`src/rtl/bcast_fanout.sv`:
```
// bcast_fanout -- downward half of the MPI collective tree.
//
// Accepts one collective flit (reduction result or root broadcast), hands an
// unchanged copy to the local host, then emits one re-addressed copy per tree
// child (dst = neighbour coordinate, src = this rank), one per handshake.
//
// Optional feature macro: BCAST_DUP_FILTER_EN
//   When defined, a valid flit whose {contextId,tag} matches the last accepted
//   valid flit's key is consumed and dropped without any copies.
//
// Ports:
//   clk, rst           clock, synchronous active-high reset
//   in_flit/in_valid/in_ready           incoming flit handshake
//   child_mask         child directions (0 +x,1 -x,2 +y,3 -y,4 +z,5 -z),
//                      sampled with in_flit
//   local_flit/local_valid/local_ready  host copy handshake
//   out_flit/out_valid/out_ready        network copy handshake
//   busy               block is not idle
//   copies_sent        completed out handshakes (wraps)
//
// Flit fields: valid 72 | dst z,y,x 71:63 | src z,y,x 62:54 | contextId 53:46
//              | tag 45:38 | algtype 37:36 | op 35:32 | payload 31:0
module bcast_fanout #(
    parameter logic [2:0] RANK_X    = 3'd0,
    parameter logic [2:0] RANK_Y    = 3'd0,
    parameter logic [2:0] RANK_Z    = 3'd0,
    parameter int         FlitWidth = 73
) (
    input  logic                 clk,
    input  logic                 rst,
    input  logic [FlitWidth-1:0] in_flit,
    input  logic                 in_valid,
    output logic                 in_ready,
    input  logic [5:0]           child_mask,
    output logic [FlitWidth-1:0] local_flit,
    output logic                 local_valid,
    input  logic                 local_ready,
    output logic [FlitWidth-1:0] out_flit,
    output logic                 out_valid,
    input  logic                 out_ready,
    output logic                 busy,
    output logic [15:0]          copies_sent
);

    typedef enum logic [1:0] {IDLE, LOCAL, SEND} state_t;

    state_t               state;
    logic [FlitWidth-1:0] hold_flit;
    logic [5:0]           pending;
    logic [5:0]           pending_clr;
    logic                 dup;

    // Isolate the lowest set bit; directions are served in bit order.
    function automatic logic [5:0] lowest(input logic [5:0] p);
        return p & (~p + 6'd1);
    endfunction

    // Build the child copy for a one-hot direction. Axes wrap modulo 8.
    function automatic logic [FlitWidth-1:0] make_copy(input logic [FlitWidth-1:0] f,
                                                       input logic [5:0] oh);
        logic [FlitWidth-1:0] r;
        logic [2:0] x, y, z;
        x = RANK_X;
        y = RANK_Y;
        z = RANK_Z;
        if (oh[0]) x = RANK_X + 3'd1;
        if (oh[1]) x = RANK_X - 3'd1;
        if (oh[2]) y = RANK_Y + 3'd1;
        if (oh[3]) y = RANK_Y - 3'd1;
        if (oh[4]) z = RANK_Z + 3'd1;
        if (oh[5]) z = RANK_Z - 3'd1;
        r        = f;
        r[72]    = 1'b1;
        r[71:63] = {z, y, x};
        r[62:54] = {RANK_Z, RANK_Y, RANK_X};
        return r;
    endfunction

    assign pending_clr = pending & ~lowest(pending);

`ifdef BCAST_DUP_FILTER_EN
    logic [15:0] last_key;
    logic        key_valid;

    always_comb begin
        dup = key_valid && ({in_flit[53:46], in_flit[45:38]} == last_key);
    end

    always_ff @(posedge clk) begin
        if (rst) begin
            last_key  <= '0;
            key_valid <= 1'b0;
        end else if (state == IDLE && in_valid && in_flit[72]) begin
            last_key  <= {in_flit[53:46], in_flit[45:38]};
            key_valid <= 1'b1;
        end
    end
`else
    always_comb begin
        dup = 1'b0;
    end
`endif

    // in_ready depends only on state and reset, never on in_* inputs.
    assign in_ready = (state == IDLE) && !rst;
    assign busy     = (state != IDLE);

    always_ff @(posedge clk) begin
        if (rst) begin
            state       <= IDLE;
            hold_flit   <= '0;
            pending     <= '0;
            local_flit  <= '0;
            local_valid <= 1'b0;
            out_flit    <= '0;
            out_valid   <= 1'b0;
            copies_sent <= '0;
        end else begin
            case (state)
                IDLE: begin
                    // Invalid or duplicate flits are consumed and dropped here.
                    if (in_valid && in_flit[72] && !dup) begin
                        hold_flit   <= in_flit;
                        pending     <= child_mask;
                        local_flit  <= in_flit;
                        local_valid <= 1'b1;
                        state       <= LOCAL;
                    end
                end
                LOCAL: begin
                    if (local_ready) begin
                        local_valid <= 1'b0;
                        local_flit  <= '0;
                        if (pending != 6'd0) begin
                            out_valid <= 1'b1;
                            out_flit  <= make_copy(hold_flit, lowest(pending));
                            state     <= SEND;
                        end else begin
                            state <= IDLE;
                        end
                    end
                end
                SEND: begin
                    if (out_ready) begin
                        pending     <= pending_clr;
                        copies_sent <= copies_sent + 16'd1;
                        // Next copy is prepared at the handshake edge so it
                        // appears the following cycle with no bubble.
                        if (pending_clr != 6'd0) begin
                            out_flit <= make_copy(hold_flit, lowest(pending_clr));
                        end else begin
                            out_flit  <= '0;
                            out_valid <= 1'b0;
                            state     <= IDLE;
                        end
                    end
                end
                default: state <= IDLE;
            endcase
        end
    end

endmodule

```
`config.mk`:
```
export PLATFORM = asap7
export DESIGN_NAME = bcast_fanout
export DESIGN_NICKNAME = d
export VERILOG_FILES = /design/src/rtl/bcast_fanout.sv
export SDC_FILE = /design/constraint.sdc
export NUM_CORES = 1
export LEC_CHECK = 0
export ABC_CLOCK_PERIOD_IN_PS = 220
export BUFFER_PORTS_ARGS = -buffer_cell BUFx2_ASAP7_75t_R
export CAP_MARGIN = 20
export CORE_ASPECT_RATIO = 0.5
export CORE_MARGIN = 0.75
export CORE_UTILIZATION = 30
export CORNER = BC
export DETAILED_ROUTE_END_ITERATION = 12
export GPL_TIMING_DRIVEN = 0
export HOLD_SLACK_MARGIN = 12.0
export MAX_ROUTING_LAYER = M5
export PLACE_DENSITY = 0.56
export SYNTH_ARGS = -nofsm -noshare
export SYNTH_HDL_FRONTEND = slang
export SYNTH_SLANG_ARGS = --single-unit
```
`constraint.sdc`:
```
# times in ps, capacitances in fF
create_clock -name clk -period 220 [get_ports clk]
set_input_delay 44 -clock clk [delete_from_list [all_inputs] [get_ports clk]]
set_output_delay 44 -clock clk [all_outputs]
set_load 3 [all_outputs]
```
`asap7_excerpts/config.mk`:
```
# Some lines of asap7/config.mk
# The design's config.mk overrides what is set with ?=.
export DONT_USE_CELLS          = *x1p*_ASAP7* *xp*_ASAP7*
export DONT_USE_CELLS          += SDF* ICG*
export IO_PLACER_H             ?= M4
export IO_PLACER_V             ?= M5
export PLACE_DENSITY ?= 0.60
export MIN_ROUTING_LAYER       ?= M2
export MIN_CLK_ROUTING_LAYER   ?= M4
export MAX_ROUTING_LAYER       ?= M7
```
`asap7_excerpts/tech.lef`:
```
# Some lines of asap7/lef/asap7_tech_1x_201209.lef
LAYER M1
  TYPE ROUTING ;
  DIRECTION VERTICAL ;
  PITCH 0.036 ;
  WIDTH 0.018 ;
END M1
LAYER M2
  TYPE ROUTING ;
  DIRECTION HORIZONTAL ;
  WIDTH 0.018 ;
  PITCH 0.045 0.036 ;
END M2
LAYER M3
  TYPE ROUTING ;
  DIRECTION VERTICAL ;
  PITCH 0.036 ;
  WIDTH 0.018 ;
END M3
LAYER M4
  TYPE ROUTING ;
  DIRECTION HORIZONTAL ;
  PITCH 0.048 ;
  WIDTH 0.024 ;
END M4
LAYER M5
  TYPE ROUTING ;
  DIRECTION VERTICAL ;
  PITCH 0.048 ;
  WIDTH 0.024 ;
END M5
LAYER M6
  TYPE ROUTING ;
  DIRECTION HORIZONTAL ;
  PITCH 0.064 ;
  WIDTH 0.032 ;
END M6
LAYER M7
  TYPE ROUTING ;
  DIRECTION VERTICAL ;
  PITCH 0.064 ;
  WIDTH 0.032 ;
  TYPE ROUTING ;
  DIRECTION VERTICAL ;
END M7
# Some lines of asap7/lef/asap7sc7p5t_28_R_1x_220121a.lef
SITE asap7sc7p5t
  CLASS CORE ;
  SIZE 0.054 BY 0.270 ;
END asap7sc7p5t
```
`asap7_excerpts/setRC.tcl`:
```
# Some lines of asap7/setRC.tcl
# kohm/um and fF/um, for estimates until the routed wires are extracted.
set_layer_rc -layer M2 -resistance 4.62311E-02 -capacitance 1.84542E-01
set_layer_rc -layer M3 -resistance 3.63251E-02 -capacitance 1.53955E-01
set_layer_rc -layer M4 -resistance 2.03083E-02 -capacitance 1.89434E-01
set_layer_rc -layer M5 -resistance 1.93005E-02 -capacitance 1.71593E-01
set_layer_rc -layer M6 -resistance 1.18619E-02 -capacitance 1.76146E-01
set_layer_rc -layer M7 -resistance 1.25311E-02 -capacitance 1.47030E-01
set_wire_rc -signal -resistance 3.23151E-02 -capacitance 1.73323E-01
set_wire_rc -clock -resistance 5.13971E-02 -capacitance 1.44549E-01
```
`asap7_excerpts/cells.lib`:
```
/* Parts of the Liberty data used for synthesis and timing (excerpt, values as in the source). It
   holds, for a selection of cell families, the type with the most total area after synthesis. It
   also covers part of the worst setup path after layout. Some of that path's arcs have their delay
   table, in full. All files have the units and conditions of the first. Everything else is left
   out. */
/* asap7/lib/NLDM/asap7sc7p5t_INVBUF_RVT_FF_nldm_220122.lib.gz */
library (asap7sc7p5t_INVBUF_RVT_FF_nldm_211120) {
  delay_model : table_lookup;
  capacitive_load_unit (1,ff);
  leakage_power_unit : "1pW";
  time_unit : "1ps";
  voltage_unit : "1V";
  nom_temperature : 0;
  nom_voltage : 0.77;
  operating_conditions (PVT_0P77V_0C) {
    process : 1;
    temperature : 0;
    voltage : 0.77;
  }
  lu_table_template (delay_template_7x7_x1) {
    variable_1 : input_net_transition;
    variable_2 : total_output_net_capacitance;
  }
  cell (BUFx6f_ASAP7_75t_R) {
    area : 0.1458;
    pin (Y) {
      direction : output;
      function : "A";
      timing () {
        related_pin : "A";
        timing_sense : positive_unate;
        timing_type : combinational;
        cell_fall (delay_template_7x7_x1) {
          index_1 ("5, 10, 20, 40, 80, 160, 320");
          index_2 ("2.88, 5.76, 11.52, 23.04, 46.08, 92.16, 184.32");
          values ( \
            "11.6621, 13.293, 16.0337, 20.8956, 30.1405, 48.369, 84.7359", \
            "13.3651, 14.9841, 17.745, 22.5971, 31.841, 50.0699, 86.4332", \
            "16.4406, 18.0847, 20.795, 25.6444, 34.9128, 53.1437, 89.5148", \
            "20.8547, 22.59, 25.426, 30.38, 39.6808, 57.9089, 94.2168", \
            "27.0463, 28.9333, 31.9833, 37.1106, 46.4456, 64.7215, 101.006", \
            "35.7222, 37.8226, 41.1084, 46.4533, 55.8543, 74.0139, 110.301", \
            "48.2373, 50.5824, 54.2681, 60.1279, 69.7688, 87.9994, 124.265" \
          );
        }
      }
    }
    pin (A) {
      direction : input;
      capacitance : 1.33316;
    }
  }
}
/* asap7/lib/NLDM/asap7sc7p5t_OA_RVT_FF_nldm_211120.lib.gz */
library (asap7sc7p5t_OA_RVT_FF_nldm_211120) {
  cell (OA21x2_ASAP7_75t_R) {
    area : 0.10206;
    leakage_power () {
      value : 118.393;
    }
    pin (Y) {
      direction : output;
      function : "(A1 * B) + (A2 * B)";
    }
    pin (A1) {
      direction : input;
      capacitance : 0.618357;
    }
    pin (A2) {
      direction : input;
      capacitance : 0.64849;
    }
    pin (B) {
      direction : input;
      capacitance : 0.636321;
    }
  }
}
/* asap7/lib/NLDM/asap7sc7p5t_SIMPLE_RVT_FF_nldm_211120.lib.gz */
library (asap7sc7p5t_SIMPLE_RVT_FF_nldm_250407) {
  lu_table_template (delay_template_7x7) {
    variable_1 : input_net_transition;
    variable_2 : total_output_net_capacitance;
  }
  cell (AND3x2_ASAP7_75t_R) {
    area : 0.10206;
    pin (Y) {
      direction : output;
      function : "(A * B * C)";
      timing () {
        related_pin : "C";
        timing_sense : positive_unate;
        timing_type : combinational;
        cell_fall (delay_template_7x7) {
          index_1 ("5, 10, 20, 40, 80, 160, 320");
          index_2 ("1.44, 2.88, 5.76, 11.52, 23.04, 46.08, 92.16");
          values ( \
            "13.1338, 15.2737, 18.9831, 25.8619, 39.3369, 66.1437, 119.701", \
            "14.8486, 16.9892, 20.7051, 27.597, 41.0761, 67.8715, 121.439", \
            "18.0464, 20.1897, 23.9197, 30.8126, 44.3059, 71.1028, 124.669", \
            "22.7813, 25.0381, 28.8488, 35.7836, 49.2704, 76.087, 129.62", \
            "29.2382, 31.6785, 35.6239, 42.6139, 56.1189, 82.9389, 136.463", \
            "38.1421, 40.8227, 45.052, 52.2219, 65.726, 92.5323, 146.102", \
            "50.6687, 53.7631, 58.4701, 65.9561, 79.6045, 106.368, 159.931" \
          );
        }
      }
    }
    pin (A) {
      direction : input;
      capacitance : 0.654126;
    }
    pin (B) {
      direction : input;
      capacitance : 0.612335;
    }
    pin (C) {
      direction : input;
      capacitance : 0.645518;
    }
  }
  cell (NAND2x1_ASAP7_75t_R) {
    area : 0.08748;
    cell_leakage_power : 73.0228;
    leakage_power () {
      value : 73.0228;
    }
    pin (Y) {
      direction : output;
      function : "(!A) + (!B)";
    }
    pin (A) {
      direction : input;
      capacitance : 1.07898;
    }
    pin (B) {
      direction : input;
      capacitance : 1.08055;
    }
  }
  cell (NOR2x1_ASAP7_75t_R) {
    area : 0.08748;
    cell_leakage_power : 45.8729;
    leakage_power () {
      value : 45.8729;
    }
    pin (Y) {
      direction : output;
      function : "(!A * !B)";
    }
    pin (A) {
      direction : input;
      capacitance : 1.08944;
    }
    pin (B) {
      direction : input;
      capacitance : 1.10419;
    }
  }
}
/* asap7/lib/NLDM/asap7sc7p5t_SEQ_RVT_FF_nldm_220123.lib */
library (asap7sc7p5t_SEQ_RVT_FF_nldm_220123) {
  lu_table_template (delay_template_7x7) {
    variable_1 : input_net_transition;
    variable_2 : total_output_net_capacitance;
  }
  cell (DFFHQNx1_ASAP7_75t_R) {
    area : 0.2916;
    leakage_power () {
      value : 150.698;
    }
    pin (QN) {
      direction : output;
      function : "IQN";
      timing () {
        related_pin : "CLK";
        timing_sense : non_unate;
        timing_type : rising_edge;
        cell_fall (delay_template_7x7) {
          index_1 ("5, 10, 20, 40, 80, 160, 320");
          index_2 ("0.72, 1.44, 2.88, 5.76, 11.52, 23.04, 46.08");
          values ( \
            "32.221, 35.789, 41.5655, 50.4255, 65.2031, 92.4605, 145.878", \
            "33.746, 37.3171, 43.095, 51.954, 66.7169, 93.9906, 147.409", \
            "36.461, 40.0331, 45.8049, 54.6668, 69.46, 96.7046, 150.123", \
            "40.3932, 43.9543, 49.7248, 58.5865, 73.3693, 100.627, 154.045", \
            "45.564, 49.1282, 54.8955, 63.7651, 78.5317, 105.809, 159.231", \
            "52.3004, 55.8437, 61.6145, 70.4879, 85.2735, 112.537, 165.966", \
            "60.604, 64.1543, 69.9242, 78.7897, 93.5819, 120.861, 174.31" \
          );
        }
      }
    }
    pin (CLK) {
      direction : input;
      capacitance : 0.52201;
    }
    pin (D) {
      direction : input;
      capacitance : 0.62135;
    }
    ff (IQN,IQNN) {
      clocked_on : "CLK";
      next_state : "!D";
    }
  }
}
```
; Word level (Yosys, flattened, before mapping)
; Cells that the tools add are included.
[word_totals]
wordCells = 78
register_bits = 226
inputBits = 84
out_inout_bits = 166
[classes]
bitwise_logic = 6
n_addsub = 3
n_mux = 37
n_reduce_logical = 17
n_eq_ne = 7
[op_table]
columns = cell, count
row1 = $mux 73, 6
row2 = $pmux 73 s2, 2
row3 = $and 6x6->6, 3
row4 = $mux 3, 6
row5 = $not 6->6, 3
row6 = $add 16x1->16 const B, 1
row7 = $add 6x1->6 const B, 2
row8 = $mux 1, 12
row9 = $mux 6, 2
row10 = $pmux 6 s2, 1
row11 = $reduce_bool 6->1, 2
row12 = $mux 2, 5
row13 = $ne 2x2->1 const B, 4
row14 = $reduce_and 4->1, 2
row15 = $reduce_bool 2->1, 4
row16 = $pmux 2 s3, 1
row17 = $reduce_and 3->1, 2
row18 = $reduce_and 5->1, 1
row19 = $pmux 1 s2, 2
row20 = $reduce_and 2->1, 2
row21 = $eq 2x1->1 const B, 1
row22 = $eq 2x2->1 const B, 1
row23 = $logic_and 1x1->1, 2
row24 = $logic_not 2->1, 1
row25 = other kinds (2), 2

; Depth between registers and ports, before layout
[depth]
word_depth = 13
depth_mapped = 9
depth_no_buf = 5

; Worst setup path after synthesis
; OpenSTA, ideal clock, no wires.
[synth_path]
path_type = register -> register
start = reg state[0]
end = reg out_flit[45]
period_less_slack_ps = 208.9
required_time_ps = 206.4
stages_incl_launch_ff = 9
path_buffers = 3
setup_ps = 13.6
slack_ps = 11.1
arrival_ps = 195.3
path_cell_list = DFFHQNx1 INVx2 OR3x4 OA21x2 BUFx6f OR3x2 BUFx12f BUFx12f OAI22x1
[synth_via]
elab_chain_len = 3
word_cells_on_any_way = 8
cone_classes = eq/ne (5) / mux (1) / reduce/logical (2)
[synth_rtl]
columns = item, line
row1 = start: declaration, 47  ; state_t state;
row2 = start signal: assignment, 110  ; state <= IDLE;
row3 = start signal: assignment, 127  ; state <= LOCAL;
row4 = start signal: assignment, 137  ; state <= SEND;
row5 = $eq 2x1->1 or $eq 2x2->1 (tied branches), 119  ; case (state)
row6 = $ne 2x2->1 (no line) or $reduce_bool 2->1 (tied branches), --
row7 = $reduce_and 4->1 (no line), --
row8 = end signal: assignment, 136  ; out_flit <= make_copy(hold_flit, lowest(pending));
row9 = end signal: assignment, 150  ; out_flit <= make_copy(hold_flit, lowest(pending_clr));
row10 = end: declaration, 38  ; output logic [FlitWidth-1:0] out_flit,
; Several ways; a longest one is shown, not always the timed one.
; A chain may end at the register's enable or synchronous reset.

; Final worst setup path
[layout_path]
start = reg pending[4]
end = reg out_flit[33]
[layout_via]
elab_chain_len = 9
word_cells_on_any_way = 12
cone_classes = add/sub (1) / eq/ne (1) / mux (3) / bitwise (4) / reduce/logical (3)
[layout_rtl]
columns = item, line
row1 = start: declaration, 49  ; logic [5:0] pending;
row2 = start signal: assignment, 124  ; pending <= child_mask;
row3 = start signal: assignment, 145  ; pending <= pending_clr;
row4 = $not 6->6, 55  ; return p & (~p + 6'd1);
row5 = $add 6x1->6, 55
row6 = $and 6x6->6, 55
row7 = $not 6->6, 79  ; assign pending_clr = pending & ~lowest(pending);
row8 = $and 6x6->6, 79
row9 = $reduce_bool 6->1, 149  ; if (pending_clr != 6'd0) begin
row10 = $mux 73, 149
row11 = $mux 73, 144  ; if (out_ready) begin
row12 = $pmux 73 s2, 119
; Several ways; a longest one is shown, not always the timed one. The select of a mux whose other input is x is not followed.

; Cells and area after synthesis, for the excerpt's cell types
[synth_cells_by_type]
columns = lib_cell, count, area_um2
row1 = DFFHQNx1, 214, 62.402
row2 = OA21x2, 133, 13.574
row3 = NOR2x1, 130, 11.372
row4 = NAND2x1, 91, 7.961
row5 = BUFx6f, 4, 0.583
row6 = AND3x2, 1, 0.102
row7 = other types (31), 400, 33.826
row8 = all cells, 973, 129.820

; Slew, load and delay along the final worst setup path
; Extracted parasitics: loads include the wires, and delays are computed at the effective capacitance, not at the whole load.
[layout_launch]
path_type = register -> register
launch_clock_arrival_ps = 59.7
[layout_arcs]
columns = lib_cell, arc, edges, input_wire_delay_ps, in_slew_ps, fanout, load_cap_fF, cell_delay_ps, out_arrival_ps
row1 = DFFHQNx1, CLK to QN, rise to fall, 0.0, 13.7, 1, 1.47, 38.4, 98.1
row2 = BUFx6f, A to Y, fall to fall, 0.1, 17.5, 2, 1.78, 15.0, 113.2
row3 = AND4x1, D to Y, fall to fall, 0.2, 5.2, 2, 1.86, 15.0, 128.4
row4 = AND3x2, C to Y, fall to fall, 0.1, 12.1, 3, 3.10, 17.7, 146.2
row5 = OA21x2, A2 to Y, fall to fall, 0.6, 12.0, 5, 5.66, 24.6, 171.5
row6 = OR3x2, C to Y, fall to fall, 1.3, 19.9, 2, 4.84, 32.8, 205.6
row7 = BUFx12f, A to Y, fall to fall, 0.4, 20.0, 7, 20.83, 17.3, 223.3
row8 = BUFx12f, A to Y, fall to fall, 10.0, 34.5, 5, 7.31, 20.0, 253.3
row9 = OAI22x1, A1 to Y, fall to rise, 1.6, 10.0, 1, 0.76, 8.6, 263.5
[layout_capture]
arrival_ps = 263.6
required_time_ps = 266.6
slack_ps = 3.0

==> flow_summary_export.csv <==
group,metric,value,unit
timing,hold_ws,11.8,ps
routing,viasPerCell,6.27,
timing,rsz0062_at_grt,"yes",
yosys,ys_seq_area_frac,0.481,
routing,vias,9314,
pwr,p_int,2.40,mW
routing,dr.pass1.iters,3,
global_routing,grt_pass1_vias,9641,
global_routing,grt_pass1_wl,4690,um
hold_path,hold_end,"hold_flit[24]",
global_routing,grt_use_total,0.0930,
pwr,p_clk_frac,0.354,
timing,finClkSkew,6.20,ps
finish,drive_above_1_share,0.460,
critical_path,cp_top_family,"simple AND/OR/NAND/NOR gates",
hold_path,holdCritStartpoint,"in_flit[24]",
yosys,synth_area_leaders,"DFFHQNx1 (48%), OA21x2 (10%), NOR2x1 (8.8%), NAND2x1 (6.1%), OAI22x1 (6.1%)",
timing,finalCritPeriodShare,0.986,
critical_path,critical_path_required,267,ps
routing,drtIter0Drc,114,
hold_path,holdPathStages,4,
yosys,avgSynthCellArea,0.133,um^2
pwr,cellPowerDensity,19400,mW/mm^2
floorplanning,die_w,30.9,um
finish,fillCellCount,2143,
clock_tree,h-tree-depth,1,
yosys,synth_warnings,1,
clock_tree,cts.clk_slew.worst_paths,18,ps
critical_path,worstReg2RegEnd,"out_flit[33]",
floorplanning,fp.dieH,16.2,um
critical_path,critPathMaxFanout,7,
pwr,leakagePower,110,nW
clock_tree,tritoncts,"done",
floorplanning,start_util,0.303,
clock_tree,clkLatencyLatePin,61,ps
critical_path,r2r_cells,8,
critical_path,critical_path_class,"flip-flop to flip-flop",
routing,drc,0,
timing,setup-tns-final,0,ps
finish,nets,1427,
floorplanning,coreArea,428,um^2
pwr,seq_power_share,0.488,
yosys,netlist_area,130,um^2
finish,final_cell_mix,"BUFx2 (362), DFFHQNx1 (214), INVx1 (157)",
yosys,syn_inst,973,
critical_path,critPathLaunchType,"flip-flop",
critical_path,worst-path-buf-inv,3,
place,dp.cells,1356,
pwr,irDropWorstVdd,7020,uV
critical_path,crit_arrival,264,ps
routing,routedWlPerCell,2.03,um
floorplanning,io_pins,250,
clock_tree,cts_root_buf,"BUFx8",
timing,finalMaxSlewViolations,0,
critical_path,cp_common_cell,"BUFx12f",
timing,setup_slack,3.03,ps
hold_path,hold_path.class,"input port to flip-flop",
routing,drt-m2-wl,1140,um
timing,max_slew_margin,0.841,
yosys,ys_ff_latch,214,
place,pre_cts_ws,-18.3,ps
routing,wl,3010,um
critical_path,worstReg2RegStart,"pending[4]",
pwr,netSwitchingFraction,0.255,
timing,worstMarginPinSlew,51.0,ps
routing,route.m3.wl,1540,um
place,place.gp.congestion,0.574,
finish,area_growth,28.1,%
run_status,run_status,"finished clean",
yosys,synth_top_area_frac,0.481,
critical_path,end_kind,"flip-flop",
timing,finalCriticalPeriod,217,ps
finish,seqCellArea,62.4,um^2
finish,multi_input_area,53.8,um^2
pwr,power_switching,0.822,mW
global_routing,grt_remaining_overflow,0,
routing,wl_m4,120,um
routing,drtAntennaViolNets,0,
timing,finalHoldViolCount,0,
yosys,yosys.area.top_type,"DFFHQNx1",
timing,max_freq,4610,MHz
floorplanning,rows,54,
clock_tree,clock_sinks,214,
clock_tree,numCtsBuffers,12,
timing,setup_viol,0,
finish,diodes,0,
global_routing,grt_max_degree,30,
critical_path,r2r_slack,3,ps
floorplanning,dieArea,501,um^2
critical_path,crit_chain,"BUFx6f -> AND4x1 -> AND3x2 -> OA21x2 -> OR3x2 -> BUFx12f -> BUFx12f -> OAI22x1",
pwr,combPwrFrac,0.158,
finish,final_cells,1485,
clock_tree,clockBufferDepth,3,
place,dp_hpwl,2280,um
critical_path,max_stage_delay,38,ps
yosys,yosysUniqueCellTypes,37,
run,drv_cap,0,
pwr,power.total,3.22,mW
critical_path,cpMaxStageDelayCell,"DFFHQNx1",
finish,final_common_cell,"BUFx2",
place,io_buffers,239,
==> stage by stage <==
step / instance area [um^2] / util
CTS: 164 / 0.384
finish: 166 / 0.388
global placement: 152 / 0.354
detailed placement: 152 / 0.354
floorplan: 130 / -
global route: 166 / 0.388
==> power groups by stage <==
stage,Combinational [mW],Sequential [mW],Clock [mW]
6_report,0.508,1.57,1.14
5_1_grt,0.532,1.57,1.20
4_1_cts,0.500,1.58,1.16
3_5_place_dp,0.454,1.62,0
3_3_place_gp,0.452,1.62,0
2_1_floorplan,0.341,1.62,0
==> synth_stat cells (all sizes together) <==
cell and number:
AND2 12, AO22 1, OR4 7, AND3 19, XNOR2 10, OR3 14, AND4 3, AO21 12
BUF 72, NOR2 130, NAND2 92, NAND3 1, OR2 6, AOI211 1, AOI21 7, OAI22 54
MAJ 4, DFFHQN 214, INV 159, AND5 1, TIELO 1, OR5 5, OA211 4, OAI21 9
AO31 1, OA21 133, AO221 1
==> layer usage <==
metal	up-vias	share of wire	global-route usage
M2	4890	0.38	0.144
M1	3784	-	-
M4	244	0.040	0.0157
M5	0	0.073	0.0282
M7	-	0	-
M3	396	0.51	0.158
M6	0	0	-
==> final cells by class <==
cell class | instances | share of cell area
Timing Repair Buffer | 351 | 0.160
Sequential cell | 214 | 0.375
Tie cell | 9 | 0.00237
Clock inverter | 3 | 0.00149
Inverter | 159 | 0.0420
Clock buffer | 17 | 0.0286
Tap cell | 136 | 0.0238
Multi-Input combinational cell | 527 | 0.324
Buffer | 69 | 0.0431
==> cells by family after synthesis <==
kind of cell / after synthesis / share of synthesized area
flops: 214 / 0.481
xor+xnor: 10 / 0.0124
compound gates: 223 / 0.197
fa+ha+maj: 4 / 0.00404
buf+inv: 231 / 0.106
other cells: 1 / 0.000337
simple gates: 290 / 0.200
==> worst max-delay path by stage <==
stage                           start  cells past startpoint  slack [ps]        endpoint
after floorplan              state[0]                      8          11    out_flit[45]
after global placement       state[1]                      8         -18  local_flit[25]
after global routing         state[0]                      5          -4        in_ready
after CTS                  pending[4]                      9         0.5     out_flit[8]
after detailed placement  in_flit[72]                      9         -18  local_flit[27]
final                      pending[4]                      8           3    out_flit[33]
==> flip-flops by register name (all words and copies together), names as in the netlist <==
register / cells
state: 2
hold_flit: 54
out_flit: 61
copies_sent: 16
local_flit: 73
pending: 6
out_valid: 1
local_valid: 1
==> worst register-to-register path, stage delays in order (launching register included) <==
cell and delay (ps):
DFFHQNx1 38, BUFx6f 15, AND4x1 15, AND3x2 18
OA21x2 25, OR3x2 34, BUFx12f 18, BUFx12f 30
OAI22x1 10
==> repair_timing <==
item | 4_1_cts | 5_1_grt
setup buffers | 10 | 13
pin swaps | 0 | 10
endpoints found under the setup margin | 162 | 52
gates cloned | 2 | 3
hold buffers | 83 | 1
resized for setup | 28 | 22
hold endpoints to repair | 128 | 1
No activity file was read; power rests on OpenSTA's default activity.
